This design was run with a modified .lib file in place of the original IHP SG13G2 PDK's. Gate delays, capacitances and power were changed (see the excerpt below), so these are not the results of the original IHP SG13G2. The PDK's .lef, .gds and wire RC files are unchanged.

[config.mk]
export PLATFORM = ihp-sg13g2
export DESIGN_NAME = i2c_temp_target
export DESIGN_NICKNAME = d
export VERILOG_FILES = /design/src/rtl/i2c_temp_target.sv
export SDC_FILE = /design/constraint.sdc
export NUM_CORES = 1
export LEC_CHECK = 0
export ABC_CLOCK_PERIOD_IN_PS = 1950
export BUFFER_PORTS_ARGS = -buffer_cell sg13g2_buf_1
export CORE_UTILIZATION = 46
export CTS_BUF_LIST = sg13g2_buf_8
export CTS_CLUSTER_SIZE = 8
export DETAILED_ROUTE_END_ITERATION = 8
export HOLD_SLACK_MARGIN = 0.06
export LIB_FILES = /design/modified/sg13g2_stdcell_typ_1p20V_25C.lib
export PLACE_DENSITY = 0.72
export SYNTH_ARGS = -nofsm -noshare
export SYNTH_HDL_FRONTEND = slang
export SYNTH_SLANG_ARGS = --single-unit
[constraint.sdc]
create_clock -name clk -period 1.95 [get_ports clk]
set_input_delay 0.0975 -clock clk [delete_from_list [all_inputs] [get_ports clk]]
set_output_delay 0.0975 -clock clk [all_outputs]
set_load 0.02 [all_outputs]
[src/rtl/i2c_temp_target.sv]
// i2c_temp_target: I2C target that serves a temperature register and a config register to an external master
module i2c_temp_target #(
  parameter logic [6:0] DEV_ADDR = 7'h4B,
  parameter int         HOLD_CYC = 8,
  parameter logic [7:0] CFG_RST  = 8'h00
) (
  input  logic       clk,
  input  logic       rst,
  input  logic       scl_i,
  input  logic       sda_i,
  output logic       sda_oe,
  input  logic [7:0] temp_c,
  input  logic [3:0] temp_frac,
  output logic [7:0] cfg_reg,
  output logic       busy,
  output logic       rd_done
);
  typedef enum logic [3:0] {IDLE, ADDR, ADDR_ACK, RX, RX_ACK, TX, TX_ACK, WAIT_STOP, IGNORE} state_t;
  localparam logic [7:0] HC = 8'(HOLD_CYC);
  state_t      state;
  logic [2:0]  scl_q, sda_q;
  logic [2:0]  cnt;
  logic [7:0]  sh, hcnt;
  logic [11:0] hold;
  logic        ptr, first, lsb;
  logic        scl_rise, scl_fall, start_c, stop_c, sda_s, upd;
  logic [7:0]  rx_byte;
  always_ff @(posedge clk or negedge rst)
    if (!rst) begin
      scl_q <= '1;
      sda_q <= '1;
    end else begin
      scl_q <= {scl_q[1:0], scl_i};
      sda_q <= {sda_q[1:0], sda_i};
    end
  assign scl_rise = scl_q[1] & ~scl_q[2];
  assign scl_fall = ~scl_q[1] & scl_q[2];
  assign start_c  = scl_q[1] & scl_q[2] & ~sda_q[1] & sda_q[2];
  assign stop_c   = scl_q[1] & scl_q[2] & sda_q[1] & ~sda_q[2];
  assign sda_s    = sda_q[1];
  assign upd      = hcnt == 8'd1;
  assign rx_byte  = {sh[6:0], sda_s};
  always_ff @(posedge clk or negedge rst)
    if (!rst) begin
      state   <= IDLE;
      sda_oe  <= 1'b0;
      busy    <= 1'b0;
      rd_done <= 1'b0;
      cfg_reg <= CFG_RST;
      ptr     <= 1'b0;
      cnt     <= '0;
      sh      <= '0;
      hold    <= '0;
      hcnt    <= '0;
      first   <= 1'b0;
      lsb     <= 1'b0;
    end else begin
      rd_done <= 1'b0;
      hcnt    <= scl_fall ? HC : (hcnt != 8'd0 ? hcnt - 8'd1 : hcnt);
      if (upd) sda_oe <= (state == ADDR_ACK) | (state == RX_ACK) | ((state == TX) & ~sh[7]);
      if (stop_c) begin
        state  <= IDLE;
        busy   <= 1'b0;
        sda_oe <= 1'b0;
      end else if (start_c) begin
        state <= ADDR;
        busy  <= 1'b1;
        cnt   <= '0;
      end else if (scl_rise) begin
        cnt <= cnt + 3'd1;
        case (state)
          ADDR: begin
            sh <= rx_byte;
            if (cnt == 3'd7) state <= (rx_byte[7:1] == DEV_ADDR) ? ADDR_ACK : IGNORE;
          end
          ADDR_ACK: begin
            cnt   <= '0;
            first <= 1'b1;
            lsb   <= 1'b0;
            if (sh[0]) begin
              hold  <= {temp_c, temp_frac};
              sh    <= ptr ? cfg_reg : temp_c;
              state <= TX;
            end else state <= RX;
          end
          RX: begin
            sh <= rx_byte;
            if (cnt == 3'd7) begin
              state <= RX_ACK;
              first <= 1'b0;
              if (first) ptr <= rx_byte[0];
              else if (ptr) cfg_reg <= rx_byte;
            end
          end
          RX_ACK: begin
            cnt   <= '0;
            state <= RX;
          end
          TX: begin
            sh <= {sh[6:0], 1'b0};
            if (cnt == 3'd7) state <= TX_ACK;
          end
          TX_ACK: begin
            cnt <= '0;
            if (sda_s) state <= WAIT_STOP;
            else begin
              state <= TX;
              if (ptr) sh <= cfg_reg;
              else begin
                rd_done <= ~lsb;
                sh      <= lsb ? hold[11:4] : {hold[3:0], 4'h0};
                lsb     <= ~lsb;
              end
            end
          end
          default: ;
        endcase
      end
    end
endmodule
[ihp-sg13g2_excerpts/config.mk]
# From ihp-sg13g2/config.mk (excerpt)
# A value set with ?= is a default, which the design's own settings replace.
export DONT_USE_CELLS += \
sg13g2_lgcp_1 \
sg13g2_sighold \
sg13g2_slgcp_1 \
sg13g2_dfrbp_2
export MIN_ROUTING_LAYER    ?= Metal2
export MAX_ROUTING_LAYER    ?= Metal5
[ihp-sg13g2_excerpts/tech.lef]
# From ihp-sg13g2/lef/sg13g2_tech.lef (excerpt)
LAYER Metal2
  TYPE ROUTING ;
  DIRECTION VERTICAL ;
  PITCH 0.48 ;
  WIDTH 0.20 ;
END Metal2
LAYER Metal3
  TYPE ROUTING ;
  DIRECTION HORIZONTAL ;
  PITCH 0.42 ;
  WIDTH 0.20 ;
END Metal3
LAYER Metal4
  TYPE ROUTING ;
  DIRECTION VERTICAL ;
  PITCH 0.48 ;
  WIDTH 0.20 ;
END Metal4
LAYER Metal5
  TYPE ROUTING ;
  DIRECTION HORIZONTAL ;
  PITCH 0.42 ;
  WIDTH 0.20 ;
END Metal5
# From ihp-sg13g2/lef/sg13g2_stdcell.lef (excerpt)
SITE CoreSite
  CLASS CORE ;
  SIZE 0.48 BY 3.78 ;
END CoreSite
[ihp-sg13g2_excerpts/setRC.tcl]
# From ihp-sg13g2/setRC.tcl (excerpt)
# Resistance in kohm and capacitance in pF, per um of wire. Final timing uses extracted values instead.
set_layer_rc -layer Metal2 -resistance 2.53519E-03 -capacitance 1.69121E-04
set_layer_rc -layer Metal3 -resistance 1.54329E-03 -capacitance 1.82832E-04
set_layer_rc -layer Metal4 -resistance 6.31424E-04 -capacitance 1.66454E-04
set_layer_rc -layer Metal5 -resistance 6.84051E-04 -capacitance 8.57431E-05
set_wire_rc -signal -resistance 2.07259E-03 -capacitance 1.73072E-04
set_wire_rc -clock -resistance 2.48603E-03 -capacitance 1.44812E-04
[ihp-sg13g2_excerpts/modified/cells.lib]
/* modified .lib (not the original values) */
/* Excerpt of the modified library that the flow read. Cells: for some kinds of gate, the type with
   the most instances after synthesis of run 1. Some cells of the worst setup path after synthesis
   of run 1 are included. Some of that path's arcs have their delay table, with only the index
   points near the path's slews and loads. Where several tables fit an arc's edges, the slowest sets
   its delay; tables that set no delay on this path are left out. Further tables are examples, with
   their first few index points only. Everything else is left out. */
/* /design/modified/sg13g2_stdcell_typ_1p20V_25C.lib (modified) */
library (sg13g2_stdcell_typ_1p20V_25C) {
  delay_model : table_lookup;
  capacitive_load_unit (1,pf);
  leakage_power_unit : "1pW";
  time_unit : "1ns";
  voltage_unit : "1V";
  nom_voltage : 1.2;
  power_lut_template (POWER_7x7ds1) {
    variable_1 : input_transition_time;
    variable_2 : total_output_net_capacitance;
  }
  lu_table_template (TIMING_DELAY_7x7ds1) {
    variable_1 : input_net_transition;
    variable_2 : total_output_net_capacitance;
  }
  power_lut_template (passive_POWER_7x1ds1) {
    variable_1 : input_transition_time;
  }
  cell (sg13g2_a21oi_1) {
    area : 9.072;
    cell_leakage_power : 83.5682;
    pin (Y) {
      direction : "output";
      function : "!((A1*A2)+B1)";
      timing () {
        related_pin : "A1";
        timing_sense : negative_unate;
        timing_type : combinational;
        cell_rise (TIMING_DELAY_7x7ds1) {
          index_1 ("0.0186, 0.0966, 0.174");
          index_2 ("0.001, 0.0234");
          values ( \
            "0.03659, 0.139388", \
            "0.0566653, 0.164706", \
            "0.0676545, 0.185993" \
          );
        }
      }
    }
    pin (A1) {
      direction : "input";
      capacitance : 0.00259197;
    }
    pin (A2) {
      direction : "input";
      capacitance : 0.00262256;
    }
    pin (B1) {
      direction : "input";
      capacitance : 0.00247533;
    }
  }
  cell (sg13g2_and2_1) {
    area : 9.072;
    cell_leakage_power : 116.969;
    pin (X) {
      direction : "output";
      function : "(A*B)";
      timing () {
        related_pin : "A";
        timing_sense : positive_unate;
        timing_type : combinational;
        cell_rise (TIMING_DELAY_7x7ds1) {
          index_1 ("0.0186, 0.0966, 0.174");
          index_2 ("0.001, 0.0234, 0.039");
          values ( \
            "0.0961314, 0.195869, 0.259238", \
            "0.142806, 0.243955, 0.307214", \
            "0.173436, 0.275783, 0.33937" \
          );
        }
      }
    }
    pin (A) {
      direction : "input";
      capacitance : 0.00221203;
    }
    pin (B) {
      direction : "input";
      capacitance : 0.00220642;
    }
  }
  cell (sg13g2_buf_4) {
    area : 14.5152;
    cell_leakage_power : 165.303;
    pin (X) {
      direction : "output";
      function : "A";
    }
    pin (A) {
      direction : "input";
      capacitance : 0.00270257;
    }
  }
  cell (sg13g2_buf_8) {
    area : 23.5872;
    pin (X) {
      direction : "output";
      function : "A";
      timing () {
        related_pin : "A";
        timing_sense : positive_unate;
        timing_type : combinational;
        cell_rise (TIMING_DELAY_7x7ds1) {
          index_1 ("0.0966, 0.174");
          index_2 ("0.001, 0.1872");
          values ( \
            "0.0908681, 0.162664", \
            "0.114728, 0.188428" \
          );
        }
      }
    }
    pin (A) {
      direction : "input";
      capacitance : 0.00625302;
    }
  }
  cell (sg13g2_dfrbpq_1) {
    area : 48.9888;
    cell_leakage_power : 214.417;
    pin (Q) {
      direction : "output";
      function : "IQ";
      timing () {
        related_pin : "CLK";
        timing_sense : non_unate;
        timing_type : rising_edge;
        cell_rise (TIMING_DELAY_7x7ds1) {
          index_1 ("0.0186, 0.0966");
          index_2 ("0.001, 0.0234");
          values ( \
            "0.153186, 0.217125", \
            "0.190005, 0.254508" \
          );
        }
      }
    }
    pin (CLK) {
      direction : "input";
      capacitance : 0.00288047;
      internal_power () {
        rise_power (passive_POWER_7x1ds1) {
          index_1 ("0.0186, 0.0966");
          values ( \
            "0.00972118, 0.00938124" \
          );
        }
      }
    }
    pin (D) {
      direction : "input";
      capacitance : 0.0014764;
    }
    pin (RESET_B) {
      direction : "input";
      capacitance : 0.00529013;
    }
    ff (IQ,IQN) {
      clear : "RESET_B'";
      clocked_on : "CLK";
      next_state : "D";
    }
  }
  cell (sg13g2_inv_1) {
    area : 5.4432;
    cell_leakage_power : 28.3514;
    pin (Y) {
      direction : "output";
      function : "!(A)";
      timing () {
        related_pin : "A";
        timing_sense : negative_unate;
        timing_type : combinational;
        cell_rise (TIMING_DELAY_7x7ds1) {
          index_1 ("0.0186, 0.0966");
          index_2 ("0.001, 0.0234, 0.039");
          values ( \
            "0.0185082, 0.0764072, 0.115323", \
            "0.0358501, 0.114641, 0.155108" \
          );
        }
      }
    }
    pin (A) {
      direction : "input";
      capacitance : 0.00298215;
    }
  }
  cell (sg13g2_mux2_1) {
    area : 18.144;
    cell_leakage_power : 194.608;
    pin (X) {
      direction : "output";
      function : "(!S*A0)+(S*A1)";
      timing () {
        related_pin : "S";
        timing_sense : negative_unate;
        timing_type : combinational;
        when : "(A0 * !A1)";
        cell_fall (TIMING_DELAY_7x7ds1) {
          index_1 ("0.0186, 0.0966");
          index_2 ("0.001, 0.0234");
          values ( \
            "0.112272, 0.165794", \
            "0.139314, 0.192778" \
          );
        }
      }
      internal_power () {
        related_pin : "S";
        rise_power (POWER_7x7ds1) {
          index_1 ("0.0186, 0.0966");
          index_2 ("0.001, 0.0234, 0.039");
          values ( \
            "0.00807833, 0.00841706, 0.00844153", \
            "0.00799703, 0.00831859, 0.00837057" \
          );
        }
      }
    }
    pin (A0) {
      direction : "input";
      capacitance : 0.002002;
    }
    pin (A1) {
      direction : "input";
      capacitance : 0.00207692;
    }
    pin (S) {
      direction : "input";
      capacitance : 0.00363622;
    }
  }
  cell (sg13g2_nand2_1) {
    area : 7.2576;
    cell_leakage_power : 36.5605;
    pin (Y) {
      direction : "output";
      function : "!(A*B)";
    }
    pin (A) {
      direction : "input";
      capacitance : 0.00216445;
    }
    pin (B) {
      direction : "input";
      capacitance : 0.00223359;
    }
  }
  cell (sg13g2_nand2b_2) {
    area : 14.5152;
    pin (Y) {
      direction : "output";
      function : "!(!A_N*B)";
      timing () {
        related_pin : "B";
        timing_sense : negative_unate;
        timing_type : combinational;
        cell_fall (TIMING_DELAY_7x7ds1) {
          index_1 ("0.0186, 0.0966");
          index_2 ("0.001, 0.0468");
          values ( \
            "0.0280464, 0.131678", \
            "0.0495194, 0.173784" \
          );
        }
      }
    }
    pin (A_N) {
      direction : "input";
      capacitance : 0.00164976;
    }
    pin (B) {
      direction : "input";
      capacitance : 0.00421174;
    }
  }
  cell (sg13g2_nor2_1) {
    area : 7.2576;
    cell_leakage_power : 34.8279;
    pin (Y) {
      direction : "output";
      function : "!(A+B)";
    }
    pin (A) {
      direction : "input";
      capacitance : 0.00270621;
    }
    pin (B) {
      direction : "input";
      capacitance : 0.00259796;
    }
  }
  cell (sg13g2_nor2b_2) {
    area : 12.7008;
    pin (Y) {
      direction : "output";
      function : "!(A+!B_N)";
      timing () {
        related_pin : "B_N";
        timing_sense : positive_unate;
        timing_type : combinational;
        cell_rise (TIMING_DELAY_7x7ds1) {
          index_1 ("0.0186, 0.0966");
          index_2 ("0.001, 0.0468");
          values ( \
            "0.0667737, 0.181885", \
            "0.0990964, 0.214308" \
          );
        }
      }
    }
    pin (A) {
      direction : "input";
      capacitance : 0.00504777;
    }
    pin (B_N) {
      direction : "input";
      capacitance : 0.00238562;
    }
  }
  cell (sg13g2_nor4_2) {
    area : 21.7728;
    pin (Y) {
      direction : "output";
      function : "!(A+B+C+D)";
      timing () {
        related_pin : "C";
        timing_sense : negative_unate;
        timing_type : combinational;
        cell_rise (TIMING_DELAY_7x7ds1) {
          index_1 ("0.0186, 0.0966");
          index_2 ("0.001, 0.0468");
          values ( \
            "0.0777662, 0.31153", \
            "0.0978902, 0.333735" \
          );
        }
      }
    }
    pin (A) {
      direction : "input";
      capacitance : 0.0051254;
    }
    pin (B) {
      direction : "input";
      capacitance : 0.00508827;
    }
    pin (C) {
      direction : "input";
      capacitance : 0.00504813;
    }
    pin (D) {
      direction : "input";
      capacitance : 0.00492523;
    }
  }
  cell (sg13g2_o21ai_1) {
    area : 9.072;
    cell_leakage_power : 108.91;
    pin (Y) {
      direction : "output";
      function : "!((A1+A2)*B1)";
      timing () {
        related_pin : "A1";
        timing_sense : negative_unate;
        timing_type : combinational;
        cell_rise (TIMING_DELAY_7x7ds1) {
          index_1 ("0.0186, 0.0966, 0.174");
          index_2 ("0.001, 0.0234");
          values ( \
            "0.0554784, 0.18561", \
            "0.0791391, 0.212507", \
            "0.0945237, 0.235525" \
          );
        }
      }
      internal_power () {
        related_pin : "B1";
        rise_power (POWER_7x7ds1) {
          index_1 ("0.0186, 0.0966, 0.174");
          index_2 ("0.001, 0.0234");
          values ( \
            "0.000897593, 0.00116979", \
            "0.000816306, 0.00104469", \
            "0.000894894, 0.000968022" \
          );
        }
      }
    }
    pin (A1) {
      direction : "input";
      capacitance : 0.00306811;
    }
    pin (A2) {
      direction : "input";
      capacitance : 0.00303995;
    }
    pin (B1) {
      direction : "input";
      capacitance : 0.00292076;
    }
  }
  cell (sg13g2_or2_1) {
    area : 9.072;
    cell_leakage_power : 55.1496;
    pin (X) {
      direction : "output";
      function : "(A+B)";
      timing () {
        related_pin : "A";
        timing_sense : positive_unate;
        timing_type : combinational;
        cell_rise (TIMING_DELAY_7x7ds1) {
          index_1 ("0.0186, 0.0966");
          index_2 ("0.001, 0.0234");
          values ( \
            "0.0518574, 0.112554", \
            "0.086048, 0.147226" \
          );
        }
      }
    }
    pin (A) {
      direction : "input";
      capacitance : 0.00199969;
    }
    pin (B) {
      direction : "input";
      capacitance : 0.00186067;
    }
  }
  cell (sg13g2_xnor2_1) {
    area : 14.5152;
    cell_leakage_power : 161.657;
    pin (Y) {
      direction : "output";
      function : "!(A^B)";
      timing () {
        related_pin : "A";
        timing_sense : non_unate;
        timing_type : combinational;
        cell_rise (TIMING_DELAY_7x7ds1) {
          index_1 ("0.0186, 0.0966, 0.174");
          index_2 ("0.001, 0.0234, 0.039");
          values ( \
            "0.0663632, 0.227426, 0.337143", \
            "0.0999641, 0.266671, 0.376832", \
            "0.120838, 0.300568, 0.41168" \
          );
        }
      }
    }
    pin (A) {
      direction : "input";
      capacitance : 0.00483474;
    }
    pin (B) {
      direction : "input";
      capacitance : 0.00437595;
    }
  }
}
# results with the modified .lib
After elaboration in Yosys (flattened, before gate mapping)
Cells that the tools add are included.
{"block": "op_classes", "addsub": 2, "reduce_logical": 21, "n_eq_ne": 16, "n_bitwise": 19, "n_mux": 36}
{"op": "8-bit two-way mux", "n": 7}
{"op": "8-bit one-hot mux with 4 select lines", "n": 1}
{"op": "4-bit two-way mux", "n": 7}
{"op": "4-bit one-hot mux with 6 select lines", "n": 1}
{"op": "5-bit AND reduction", "n": 4}
{"op": "6-bit AND reduction", "n": 3}
{"op": "8-bit nonzero test", "n": 2}
{"op": "1-bit two-way mux", "n": 13}
{"op": "4-bit by 3-bit == test with 1-bit output (second input constant)", "n": 3}
{"op": "3-bit two-way mux", "n": 4}
{"op": "2-bit nonzero test", "n": 6}
{"op": "1-bit NOT", "n": 9}
{"op": "1-bit AND", "n": 8}
{"op": "4-bit by 2-bit == test with 1-bit output (second input constant)", "n": 2}
{"op": "8-bit by 1-bit == test with 1-bit output (second input constant)", "n": 1}
{"op": "2-bit inequality test (second input constant)", "n": 4}
{"op": "4-bit inequality test (second input constant)", "n": 2}
{"op": "8-bit by 1-bit subtractor with 8-bit output (second input constant)", "n": 1}
{"op": "7-bit == test (second input constant)", "n": 1}
{"op": "7-bit AND reduction", "n": 1}
{"op": "4-bit by 1-bit == test with 1-bit output (second input constant)", "n": 1}
{"op": "4-bit by 3-bit inequality test with 1-bit output (second input constant)", "n": 1}
{"op": "1-bit one-hot mux with 2 select lines", "n": 2}
{"op": "4-bit nonzero test", "n": 1}
{"op": "other kinds (8)", "n": 9}
{"block": "word_totals", "input_bits": 16, "output_inout_bits": 11, "register_bits": 55, "word_cells": 109}

Depth between registers and ports, before layout
Gate-level depths: netlist of run 1.
{"block": "depth", "word_depth": 7, "ltp_mapped": 7, "ltp_nobuf": 5}

Least setup slack after synthesis of run 1
Ideal clock, no wire load.
{"block": "synth_timing", "path_type": "flip-flop to flip-flop", "startpoint": "register scl_q[2]", "endpoint": "register hold[5]", "synth_period_minus_slack_ps": 873, "setup_time_ps": 117, "arrival_time_ps": 756, "path_stages_with_launch": 6, "required_time_ps": 1833, "path_slack_ps": 1077, "path_buffers": 1, "cell_sequence": "dfrbpq_1 -> nor2b_2 -> nand2b_2 -> nor4_2 -> buf_8 -> mux2_1"}
{"block": "synth_via", "elab_chain_len": 5, "word_cells_on_any_way": 10, "classes_between": "bitwise (9); reduce/logical (1)"}
{"element": "from (decl)", "line": "21", "source": "logic [2:0] scl_q, sda_q;"}
{"element": "from (signal assigned)", "line": "33", "source": "scl_q <= {scl_q[1:0], scl_i};"}
{"element": "1-bit AND", "line": "38, 39"}
{"element": "1-bit AND (on tied branches) (2 in a row)", "line": "39, 38"}
{"element": "1-bit NOT (no source line)"}
{"element": "5-bit AND reduction (no source line) *"}
{"element": "to (signal assigned)", "line": "81", "source": "hold <= {temp_c, temp_frac};"}
{"element": "to (decl)", "line": "24", "source": "logic [11:0] hold;"}
Every way passes the cells marked *; elsewhere a longest branch is shown, timed or not.
A chain may end at the register's enable or synchronous reset.

Final worst setup path of run 1
{"block": "layout_timing", "startpoint": "register scl_q[2]", "endpoint": "register hold[2]"}
Same word-level chain as after synthesis.

Use of the excerpt's cells after synthesis of run 1
{"cell": "dfrbpq_1", "n": 55, "total_area_um2": 2694.4}
{"cell": "mux2_1", "n": 33, "total_area_um2": 598.8}
{"cell": "o21ai_1", "n": 26, "total_area_um2": 235.9}
{"cell": "nand2_1", "n": 21, "total_area_um2": 152.4}
{"cell": "a21oi_1", "n": 16, "total_area_um2": 145.2}
{"cell": "nor2_1", "n": 13, "total_area_um2": 94.3}
{"cell": "inv_1", "n": 10, "total_area_um2": 54.4}
{"cell": "and2_1", "n": 6, "total_area_um2": 54.4}
{"cell": "buf_4", "n": 4, "total_area_um2": 58.1}
{"cell": "nor4_2", "n": 3, "total_area_um2": 65.3}
{"cell": "nand2b_2", "n": 3, "total_area_um2": 43.5}
{"cell": "buf_8", "n": 2, "total_area_um2": 47.2}
{"cell": "nor2b_2", "n": 2, "total_area_um2": 25.4}
{"cell": "or2_1", "n": 2, "total_area_um2": 18.1}
{"cell": "xnor2_1", "n": 1, "total_area_um2": 14.5}
{"cell": "other types (18)", "n": 79, "total_area_um2": 825.1}
{"cell": "all cells", "n": 276, "total_area_um2": 5127.1}

Slew, load and delay along the worst setup path after synthesis of run 1
Ideal clock, no wire load.
{"block": "synth_path_start", "path_type": "flip-flop to flip-flop", "launch_clk_at_ns": 0.0000}
{"cell": "dfrbpq_1", "pins": "CLK -> Q", "edge_in_out": "rise -> rise", "in_slew_ns": 0.0000, "load_cap_pF": 0.0101, "arc_delay_ns": 0.1704}
{"cell": "nor2b_2", "pins": "B_N -> Y", "edge_in_out": "rise -> rise", "in_slew_ns": 0.0512, "load_cap_pF": 0.0156, "arc_delay_ns": 0.1170}
{"cell": "nand2b_2", "pins": "B -> Y", "edge_in_out": "rise -> fall", "in_slew_ns": 0.0726, "load_cap_pF": 0.0128, "arc_delay_ns": 0.0733}
{"cell": "nor4_2", "pins": "C -> Y", "edge_in_out": "fall -> rise", "in_slew_ns": 0.0602, "load_cap_pF": 0.0137, "arc_delay_ns": 0.1536}
{"cell": "buf_8", "pins": "A -> X", "edge_in_out": "rise -> rise", "in_slew_ns": 0.1519, "load_cap_pF": 0.0367, "arc_delay_ns": 0.1220}
{"cell": "mux2_1", "pins": "S -> X", "edge_in_out": "rise -> fall", "in_slew_ns": 0.0363, "load_cap_pF": 0.0015, "arc_delay_ns": 0.1196}
{"block": "synth_capture", "arrival_time_ns": 0.7560, "required_time_ns": 1.8328, "path_slack_ns": 1.0769}

# results with the modified .lib
==> flow_metrics.env, run 1 <==
export IMPL_rows=27
export IMPL_cts_setup_buffers=0
export IMPL_dr_total_vias=2125
export IMPL_hold_start="temp_frac[3]"
export IMPL_ys_warn_count=1
export IMPL_drc=0
export IMPL_antenna_found_initial=0
export IMPL_finalCritPeriodShare_pct=61.0
export IMPL_wl_metal3_um=3740
export IMPL_grt_usage_pct=6.10
export IMPL_cp_data_required_time_ns=1.99
export IMPL_rrSetupSlack_ns=0.76
export IMPL_seq_area_frac_synth_pct=52.6
export IMPL_grt_overflow=0
export IMPL_numClockSinks=55
export IMPL_status="finished, final reports clean"
export IMPL_yosys_top_cells_area="dfrbpq_1, mux2_1, o21ai_1, nand3_1, nand2_1"
export IMPL_grt_pass1_wl_um=13700
export IMPL_drive_above_1_share_pct=6.54
export IMPL_boundaryPins=27
export IMPL_cp_arrival_ns=1.23
export IMPL_ir_worst_vdd_mv=2.17
export IMPL_dieArea_um2=19800
export IMPL_drt_first_iter_violations=95
export IMPL_cts_root_buf="buf_8"
export IMPL_rsz0062_at_grt="false"
export IMPL_largest_reg_flops=12
export IMPL_clk_latency_ns=0.16
export IMPL_avgSynthCellArea_um2=18.6
export IMPL_h_tree_depth=3
export IMPL_detail_route_wl_per_cell_um=25.9
export IMPL_taps=0
export IMPL_core_area_um2=10700
export IMPL_initial_core_util_pct=47.8
export IMPL_regToRegStartpoint="scl_q[2]$_DFF_PN1_"
export IMPL_min_path_cells=2
export IMPL_synthCells=276
export IMPL_start_kind="flop"
export IMPL_place_hpwl_um=6310
export IMPL_worstPathMaxFanout=8
export IMPL_tightest_slew_ns=0.333
export IMPL_min_period_ns=1.19
export IMPL_hold_path_end="hold[3]$_DFFE_PN0P_"
export IMPL_path_clk_slew_ns=0.03
export IMPL_multi_input_area_um2=2190
export IMPL_regMostFlops="hold"
export IMPL_rr_worst_depth=5
export IMPL_critPathKind="reg2reg"
export IMPL_first_pass_iters=4
export IMPL_synth_distinct_cells=33
export IMPL_holdWs_ns=0.111
export IMPL_drv_fanout=0
export IMPL_synth_seq_cells=55
export IMPL_via_per_inst=6.62
export IMPL_drv_slew=0
export IMPL_grt_pass1_vias=2228
export IMPL_seqCellArea_um2=2690
export IMPL_ant_nets=0
export IMPL_numCtsBuffers=9
export IMPL_fill_cells=608
export IMPL_grt_max_degree=9
export IMPL_fin_skew_ns=0.00336
export IMPL_holdCritPathClass="in2reg"
export IMPL_cts_tree="done"
export IMPL_wl_metal2_um=4300
export IMPL_yosysTopAreaCellShare_pct=52.6
export IMPL_synth_nets=292
export IMPL_hold_viol=0
export IMPL_synth_top_area_cell="dfrbpq_1"
export IMPL_power_leakage_nw=250
export IMPL_clockBufferDepth=2
export IMPL_syn2layout_area_growth_pct=7.57
export IMPL_nNetsFinal=338
export IMPL_top_layer="Metal4"
export IMPL_setup_violations=0
export IMPL_max_cap_violations=0
export IMPL_diodes=0
export IMPL_pre_cts_ws_ns=0.771
export IMPL_die_h_um=141
export IMPL_worst_slack_ns=0.760
export IMPL_totalWireLength_um=8330
export IMPL_power_density_nw_per_um2=403
export IMPL_die_w_um=141
export IMPL_portBuffers=26
export IMPL_setup_tns_ns=0
export IMPL_fmaxAchievable_ghz=0.840
export IMPL_ys_flop_type="dfrbpq_1"
export IMPL_gp_congestion=0.488
export IMPL_slew_headroom_pct=86.7
export IMPL_timing_rr_end="hold[2]$_DFFE_PN0P_"
export IMPL_netlist_area_um2=5130
export IMPL_crit_path_end_kind="flop"
export IMPL_wl_metal4_um=289
-- worst max-delay path by stage --
stage | startpoint | end | cells after the start
6_report | scl_q[2]$_DFF_PN1_ | hold[2]$_DFFE_PN0P_ | 5
3_5_place_dp | scl_q[2]$_DFF_PN1_ | hold[2]$_DFFE_PN0P_ | 5
4_1_cts | scl_q[2]$_DFF_PN1_ | hold[2]$_DFFE_PN0P_ | 5
5_1_grt | scl_q[2]$_DFF_PN1_ | hold[2]$_DFFE_PN0P_ | 5
3_3_place_gp | scl_q[2]$_DFF_PN1_ | hold[1]$_DFFE_PN0P_ | 5
2_1_floorplan | scl_q[2]$_DFF_PN1_ | hold[5]$_DFFE_PN0P_ | 5
-- synth_stat cells, types with 2 or more instances --
| library cell | instances |
|---|---|
| nand2b_1 | 9 |
| or2_1 | 2 |
| buf_2 | 3 |
| nor2b_2 | 2 |
| nand2b_2 | 3 |
| nor2b_1 | 9 |
| a22oi_1 | 11 |
| nor3_1 | 10 |
| dfrbpq_1 | 55 |
| mux2_1 | 33 |
| nand4_1 | 4 |
| a21o_1 | 3 |
| buf_4 | 4 |
| o21ai_1 | 26 |
| nand2_1 | 21 |
| nand3_1 | 17 |
| buf_1 | 2 |
| nor4_2 | 3 |
| and2_1 | 6 |
| nor2_1 | 13 |
| a21oi_1 | 16 |
| inv_1 | 10 |
| buf_8 | 2 |
| nor4_1 | 3 |
-- routing by layer --
metal   track usage, %  vias up
Metal5               0        -
Metal4               0        0
Metal3            9.97       42
Metal2            15.0      972
Metal1               -     1111
-- metrics by stage --
| stage | instance area (µm²) | total power, W | cells | util, % |
|---|---|---|---|---|
| final | 5520 | 0.00222 | 321 | 51.4 |
| after global routing | 5520 | 0.00232 | 321 | 51.4 |
| after CTS | 5520 | 0.00223 | 321 | 51.4 |
| after detailed placement | 5270 | 0.00179 | 309 | 49.1 |
| after global placement | 5270 | 0.00177 | 309 | 49.1 |
| after floorplan | 5130 | 0.00171 | 276 | - |
-- placed cells by master, fill, tap and decap left out, types with 2 or more instances in the layout --
cell,instances
nor4_1,3
buf_8,9
nor2b_2,2
o21ai_1,26
nand2b_2,3
a22oi_1,11
nand2b_1,9
inv_1,11
nor4_2,3
mux2_1,33
nand4_1,4
and2_1,6
buf_1,43
nand2_1,21
a21o_1,3
nand3_1,17
nor2b_1,9
or2_1,2
nor3_1,10
buf_2,2
nor2_1,13
dfrbpq_1,55
a21oi_1,16
dlygate4sd3_1,2
-- area by class of cell --
class,instances,share of cell area [%]
Inverter,10,0.987
Sequential cell,55,48.8
Clock inverter,1,0.0987
Timing Repair Buffer,47,6.58
Multi-Input combinational cell,199,39.6
Clock buffer,9,3.85
-- power breakdown --
| group | switching, W | internal [W] | total, W |
|---|---|---|---|
| combinational | 0.000117 | 0.0000897 | 0.000207 |
| clock | 0.000249 | 0.000198 | 0.000447 |
| sequential | 0.0000802 | 0.00149 | 0.00157 |
| total | 0.000446 | 0.00178 | 0.00222 |
-- cell families after synthesis --
logic type | share of synthesized area (%)
xor+xnor | 0.566
flops | 52.6
mux | 11.7
simple gates | 19.6
compound gates | 10.8
buf+inv | 4.81
-- worst max-delay path, stage by stage (launching register included) --
cell and delay [ns]:
dfrbpq_1 0.19, nor2b_2 0.14, nand2b_2 0.10, nor4_2 0.25, buf_1 0.23, mux2_1 0.16
-- what timing repair did --
item | CTS | global route
hold buffers | 2 | 0
gates resized for setup | 0 | 0
setup endpoints to repair | 0 | 0
endpoints found under the hold margin | 2 | 0
Power figures use the tool's default switching activity.
==> run 2: changes to the inputs <==
ABC_AREA = 1   (was not set)
ABC_CLOCK_PERIOD_IN_PS = 1000   (was 1950)
PLACE_DENSITY = 0.75   (was 0.72)
clock period = 1 ns   (was 1.95 ns; I/O delays follow)
# results with the modified .lib
==> run 2 against run 1 <==
Against the previous run:
- count of clock-buffer cells in the layout stayed put
- first-iteration DRC count is 18% higher
- worst hold slack got worse by 0.032 ns
- sequential cell count stayed put
- register-to-register slack lost 0.69 ns
- cell count grew 29%
- largest cell class unchanged
==> flow_metrics.env, run 2 <==
export IMPL_clk_latency_ns=0.16
export IMPL_drv_slew=0
export IMPL_layout_commonest_cell="buf_1"
export IMPL_ys_flop_type="dfrbpq_1"
export IMPL_ys_warn_count=1
export IMPL_cts_root_buf="buf_8"
export IMPL_timing_rr_end="sh[6]$_DFFE_PN0P_"
export IMPL_min_period_ns=0.927
export IMPL_regToRegStartpoint="state[2]$_DFFE_PN0P_"
export IMPL_totalWireLength_um=8740
export IMPL_min_path_cells=3
export IMPL_boundaryPins=27
export IMPL_cpPeakStageDelay_ns=0.20
export IMPL_slew_headroom_pct=93.7
export IMPL_h_tree_depth=3
export IMPL_critPathSlowestCell="dfrbpq_2"
export IMPL_drt_first_iter_violations=112
export IMPL_start_kind="flop"
export IMPL_dieArea_um2=19400
export IMPL_nNetsFinal=431
export IMPL_synth_nets=346
export IMPL_setup_violations=0
export IMPL_yosys_top_cells_area="dfrbpq_1, nand2_1, nor2_1, a21oi_1, inv_1"
export IMPL_cp_arrival_ns=0.97
export IMPL_yosys_top_cells_count="dfrbpq_1, nand2_1, nor2_1, inv_1, a21oi_1"
export IMPL_finalNonFillerCells=414
export IMPL_diodes=0
export IMPL_grt_pass1_vias=2398
export IMPL_hold_path_end="hold[8]$_DFFE_PN0P_"
export IMPL_die_w_um=139
export IMPL_dp_cells=391
export IMPL_netlist_area_um2=5010
export IMPL_cts_tree="done"
export IMPL_fin_skew_ns=0.00277
export IMPL_fmaxAchievable_ghz=1.08
export IMPL_power_leakage_nw=222
export IMPL_gp_congestion=0.490
export IMPL_synth_distinct_cells=27
export IMPL_initial_core_util_pct=47.4
export IMPL_avgSynthCellArea_um2=15.2
export IMPL_place_hpwl_um=6920
export IMPL_numClockSinks=55
export IMPL_status="finished, final reports clean"
export IMPL_taps=0
export IMPL_ir_worst_vdd_mv=7.98
export IMPL_yosysTopAreaCellShare_pct=53.7
export IMPL_drive_above_1_share_pct=11.6
export IMPL_layout_common_cells="buf_1, nand2_1, dfrbpq_1"
export IMPL_finalCritPeriodShare_pct=92.7
export IMPL_antenna_found_initial=0
export IMPL_clockBufferDepth=2
export IMPL_largest_reg_flops=12
export IMPL_grt_overflow=0
export IMPL_critPathKind="reg2reg"
export IMPL_cp_buffers_inverters=2
export IMPL_worstPathMaxFanout=7
export IMPL_power_density_nw_per_um2=775
export IMPL_core_area_um2=10600
export IMPL_yosysMostFrequentCell="dfrbpq_1"
export IMPL_hold_viol=0
export IMPL_tightest_slew_ns=0.158
export IMPL_detail_route_wl_per_cell_um=21.1
export IMPL_synth_top_area_cell="dfrbpq_1"
export IMPL_cp_data_required_time_ns=1.04
export IMPL_portBuffers=26
export IMPL_rows=27
export IMPL_grt_usage_pct=6.39
export IMPL_regMostFlops="hold"
export IMPL_synth_seq_cells=55
export IMPL_max_cap_violations=0
export IMPL_path_clk_slew_ns=0.03
export IMPL_drc=0
export IMPL_rr_worst_depth=10
export IMPL_die_h_um=139
export IMPL_rrSetupSlack_ns=0.07
export IMPL_dr_total_vias=2432
export IMPL_numCtsBuffers=9
export IMPL_synthCells=330
export IMPL_via_per_inst=5.87
export IMPL_first_pass_iters=4
export IMPL_cp_top_family="simple AND/OR/NAND/NOR gates"
export IMPL_crit_chain="nor2_2, inv_1, nor2_2, nand2_2, buf_2, nor2_1, o21ai_1, nand2_1, nor2b_1, nor2b_1"
export IMPL_seq_area_frac_synth_pct=53.7
export IMPL_grt_pass1_wl_um=14000
export IMPL_holdCritPathClass="in2reg"
export IMPL_grt_max_degree=9
export IMPL_holdWs_ns=0.0784
export IMPL_drv_fanout=0
export IMPL_hold_start="temp_c[4]"
export IMPL_crit_path_end_kind="flop"
export IMPL_syn2layout_area_growth_pct=17.5
export IMPL_ant_nets=0
## run 2: cell type report
class	count	area (µm²)
flip-flops and latches	55	2700
clock buffers	9	212
repair buffers	80	677
fillers	594	4690
multi-input cells	225	2040
clock inverters	1	5.44
inverters	44	258
## run 2: logic make-up (layout without fill, tap and decap cells)
logic type             count (synthesis)  after routing  share of synthesized area, %
flip-flops                            55             55                          53.7
XOR/XNOR                               3              3                         0.869
AO/OA/AOI/OAI                         67             67                          12.8
multiplexers                           4              4                          1.45
AND/OR/NAND/NOR                      151            151                          24.5
buffers and inverters                 50            134                          6.66
## run 2: repair_timing
action,CTS,global route
setup buffers,0,5
endpoints found under the setup margin,0,37
hold endpoints to repair,8,0
hold buffers,8,0
resized for setup,0,20
## run 2: how the worst max path moves through the flow
stage                     slack (ns)  depth (start not counted)                   to                  from
after floorplan                 0.12                          8  hold[4]$_DFFE_PN0P_  state[0]$_DFFE_PN0P_
after global placement          0.03                         10    sh[1]$_DFFE_PN0P_  state[0]$_DFFE_PN0P_
after detailed placement        0.01                         10    sh[1]$_DFFE_PN0P_  state[0]$_DFFE_PN0P_
after CTS                      0.001                         10    sh[1]$_DFFE_PN0P_  state[0]$_DFFE_PN0P_
after global routing           -0.01                          9    sh[1]$_DFFE_PN0P_  state[1]$_DFFE_PN0P_
final                           0.07                         10    sh[6]$_DFFE_PN0P_  state[2]$_DFFE_PN0P_
## run 2: tightest hold or removal path: stages
cell	delay, ns
buf_1	0.05
inv_1	0.05
a21oi_1	0.05
## run 2: power by group
group	internal, W	switching [W]	total [W]
clock	0.000387	0.000476	0.000863
combinational	0.000216	0.000371	0.000587
sequential	0.00297	0.000142	0.00311
## run 2: layer usage
layer	global-route usage, %	vias to the layer above	wire length, µm
Metal3	9.85	92	3710
Metal1	-	1286	-
Metal2	16.5	1054	4520
Metal5	0	-	0
Metal4	0	0	507
## run 2: stage by stage
step / cell area (µm²) / TNS [ns] / power (W) / utilization (%) / setup slack, ns
6_report: 5890 / 0 / 0.00456 / 55.7 / 0.0731
4_1_cts: 5790 / 0 / 0.00457 / 54.7 / 0.00119
3_3_place_gp: 5440 / 0 / 0.00365 / 51.4 / 0.0324
3_5_place_dp: 5440 / 0 / 0.00369 / 51.4 / 0.0140
2_1_floorplan: 5010 / 0 / 0.00346 / - / 0.124
5_1_grt: 5890 / -0.0137 / 0.00479 / 55.7 / -0.0105
==> run 3: changes to the inputs <==
CORE_ASPECT_RATIO = 1.1   (was not set)
# results with the modified .lib
==> run 3 against run 2 <==
Against the previous run:
- via count rose by 0.53%
- cell area grew 0.31%
- setup slack got worse by 0.045 ns
- core utilization rose by 0.79 points
- first-iteration DRC count rose by 40%
- cell count rose by 0.48%
- clock skew hardly changed
- maximum frequency fell by 4.7%
- global-route usage is essentially flat
- clock power rose by 0.9%
==> flow_metrics.env, run 3 (synthesized netlist as in run 2, its figures left out) <==
export IMPL_ir_worst_vdd_mv=6.32
export IMPL_holdCritPathClass="in2reg"
export IMPL_switching_power_w=0.00100
export IMPL_regMostFlops="hold"
export IMPL_finalCritPeriodShare_pct=97.2
export IMPL_drt_first_iter_violations=157
export IMPL_setup_tns_ns=0
export IMPL_layout_common_cells="buf_1, nand2_1, dfrbpq_1"
export IMPL_totalWireLength_um=8850
export IMPL_postPlaceCellArea_um2=5400
export IMPL_worstPathMaxFanout=6
export IMPL_fmaxAchievable_ghz=1.03
export IMPL_grt_overflow=0
export IMPL_dp_cells=387
export IMPL_start_kind="flop"
export IMPL_detail_route_wl_per_cell_um=21.3
export IMPL_clk_latency_ns=0.16
export IMPL_path_clk_slew_ns=0.03
export IMPL_die_h_um=144
export IMPL_critPathKind="reg2reg"
export IMPL_boundaryPins=27
export IMPL_dr_total_vias=2445
export IMPL_cp_data_required_time_ns=1.04
export IMPL_slew_headroom_pct=88.0
export IMPL_worst_slack_ns=0.0277
export IMPL_finalNonFillerCells=416
export IMPL_portBuffers=26
export IMPL_place_hpwl_um=6780
export IMPL_total_power_w=0.00457
export IMPL_cts_root_buf="buf_8"
export IMPL_antenna_found_initial=0
export IMPL_pre_cts_ws_ns=-0.0249
export IMPL_seqPwrFrac_pct=68.3
export IMPL_drv_fanout=0
export IMPL_status="finished, final reports clean"
export IMPL_p_int_w=0.00357
export IMPL_dieArea_um2=19400
export IMPL_power_density_nw_per_um2=774
export IMPL_clockBufferDepth=2
export IMPL_taps=0
export IMPL_crit_path_end_kind="flop"
export IMPL_nNetsFinal=433
export IMPL_core_area_um2=10500
export IMPL_swShare_pct=21.9
export IMPL_drc=0
export IMPL_numCtsBuffers=9
export IMPL_pwr_share_clk_pct=19.1
export IMPL_drv_slew=0
export IMPL_diodes=0
export IMPL_grt_pass1_vias=2402
export IMPL_min_period_ns=0.972
export IMPL_fill_cells=596
export IMPL_tightest_slew_ns=0.300
export IMPL_final_area_um2=5910
export IMPL_largest_reg_flops=12
export IMPL_cp_arrival_ns=1.01
export IMPL_fin_skew_ns=0.00253
export IMPL_gp_congestion=0.468
export IMPL_drive_above_1_share_pct=10.6
export IMPL_grt_max_degree=9
export IMPL_max_cap_violations=0
export IMPL_numClockSinks=55
export IMPL_layout_commonest_cell="buf_1"
export IMPL_first_pass_iters=4
export IMPL_rsz0062_at_grt="true"
export IMPL_cts_tree="done"
export IMPL_seqCellArea_um2=2700
export IMPL_via_per_inst=5.88
export IMPL_grt_pass1_wl_um=14200
export IMPL_multi_input_area_um2=2020
export IMPL_grt_usage_pct=6.42
export IMPL_setup_violations=0
export IMPL_h_tree_depth=3
export IMPL_rows=28
export IMPL_hold_viol=0
export IMPL_die_w_um=135
export IMPL_comb_power_share_pct=12.7
export IMPL_syn2layout_area_growth_pct=17.8
export IMPL_ant_nets=0
export IMPL_power_leakage_nw=214
export IMPL_initial_core_util_pct=47.9
run 3: cell count changes in the layout (fill, tap and decap cells not counted), moves of 2 or more:
cell,before,now
nor3_2,2,0
nor3_1,10,12
buf_2,13,8
buf_1,59,64
run 3: path summary, 6_finish.rpt:
kind | to | start | cells after the start | slack [ns]
min in group asynchronous | hold[10]$_DFFE_PN0P_ | rst | 1 | 0.22
worst max register to register | sh[4]$_DFFE_PN0P_ | state[2]$_DFFE_PN0P_ | 10 | 0.03
worst min-delay path | hold[10]$_DFFE_PN0P_ | temp_c[6] | 3 | 0.07
worst max-delay path | sh[4]$_DFFE_PN0P_ | state[2]$_DFFE_PN0P_ | 10 | 0.03
max in group asynchronous | state[1]$_DFFE_PN0P_ | rst | 3 | 0.43
worst min register to register | sda_q[1]$_DFF_PN1_ | sda_q[0]$_DFF_PN1_ | 0 | 0.19
run 3: metal layers:
metal   wire length (µm)  vias up  track usage [%]
Metal2              4720     1090             16.5
Metal1                 -     1286                -
Metal5                19        -                0
Metal4               347        2                0
Metal3              3760       67             9.86
run 3: what timing repair did:
action                                  CTS  global route
gates resized for setup                   4            20
hold endpoints to repair                  8             0
hold buffers                              8             0
endpoints found under the setup margin    6            31
pin swaps                                 0             4
setup buffers                             0            11
run 3: worst max-delay path: stages, from the launching register on:
cell	delay [ns]
dfrbpq_2	0.20
nor2_2	0.06
inv_1	0.05
nor2_2	0.09
nand2_2	0.11
buf_2	0.10
nor2_2	0.04
o21ai_1	0.07
nand2_1	0.05
nor2b_1	0.03
nor2b_1	0.05
run 3: through the flow:
step | hold WS (ns) | utilization, %
after floorplan | 0.0984 | -
after global placement | 0.154 | 51.6
after detailed placement | 0.153 | 51.6
after CTS | 0.0612 | 55.0
after global routing | 0.0650 | 56.4
final | 0.0663 | 56.4
run 3: area by class of cell:
cell class	count	area share, %
timing repair buffer	82	11.9
multi-input combinational	225	34.2
sequential	55	45.8
clock inverter	1	0.0921
clock buffer	9	3.59
inverter	44	4.42
run 3: power by group through the flow:
stage	logic [W]	clock network [W]	registers, W
floorplan	0.000359	0	0.00310
global placement	0.000524	0	0.00313
detailed placement	0.000549	0	0.00314
CTS	0.000565	0.000893	0.00311
global route	0.000657	0.000977	0.00315
finish	0.000579	0.000871	0.00312
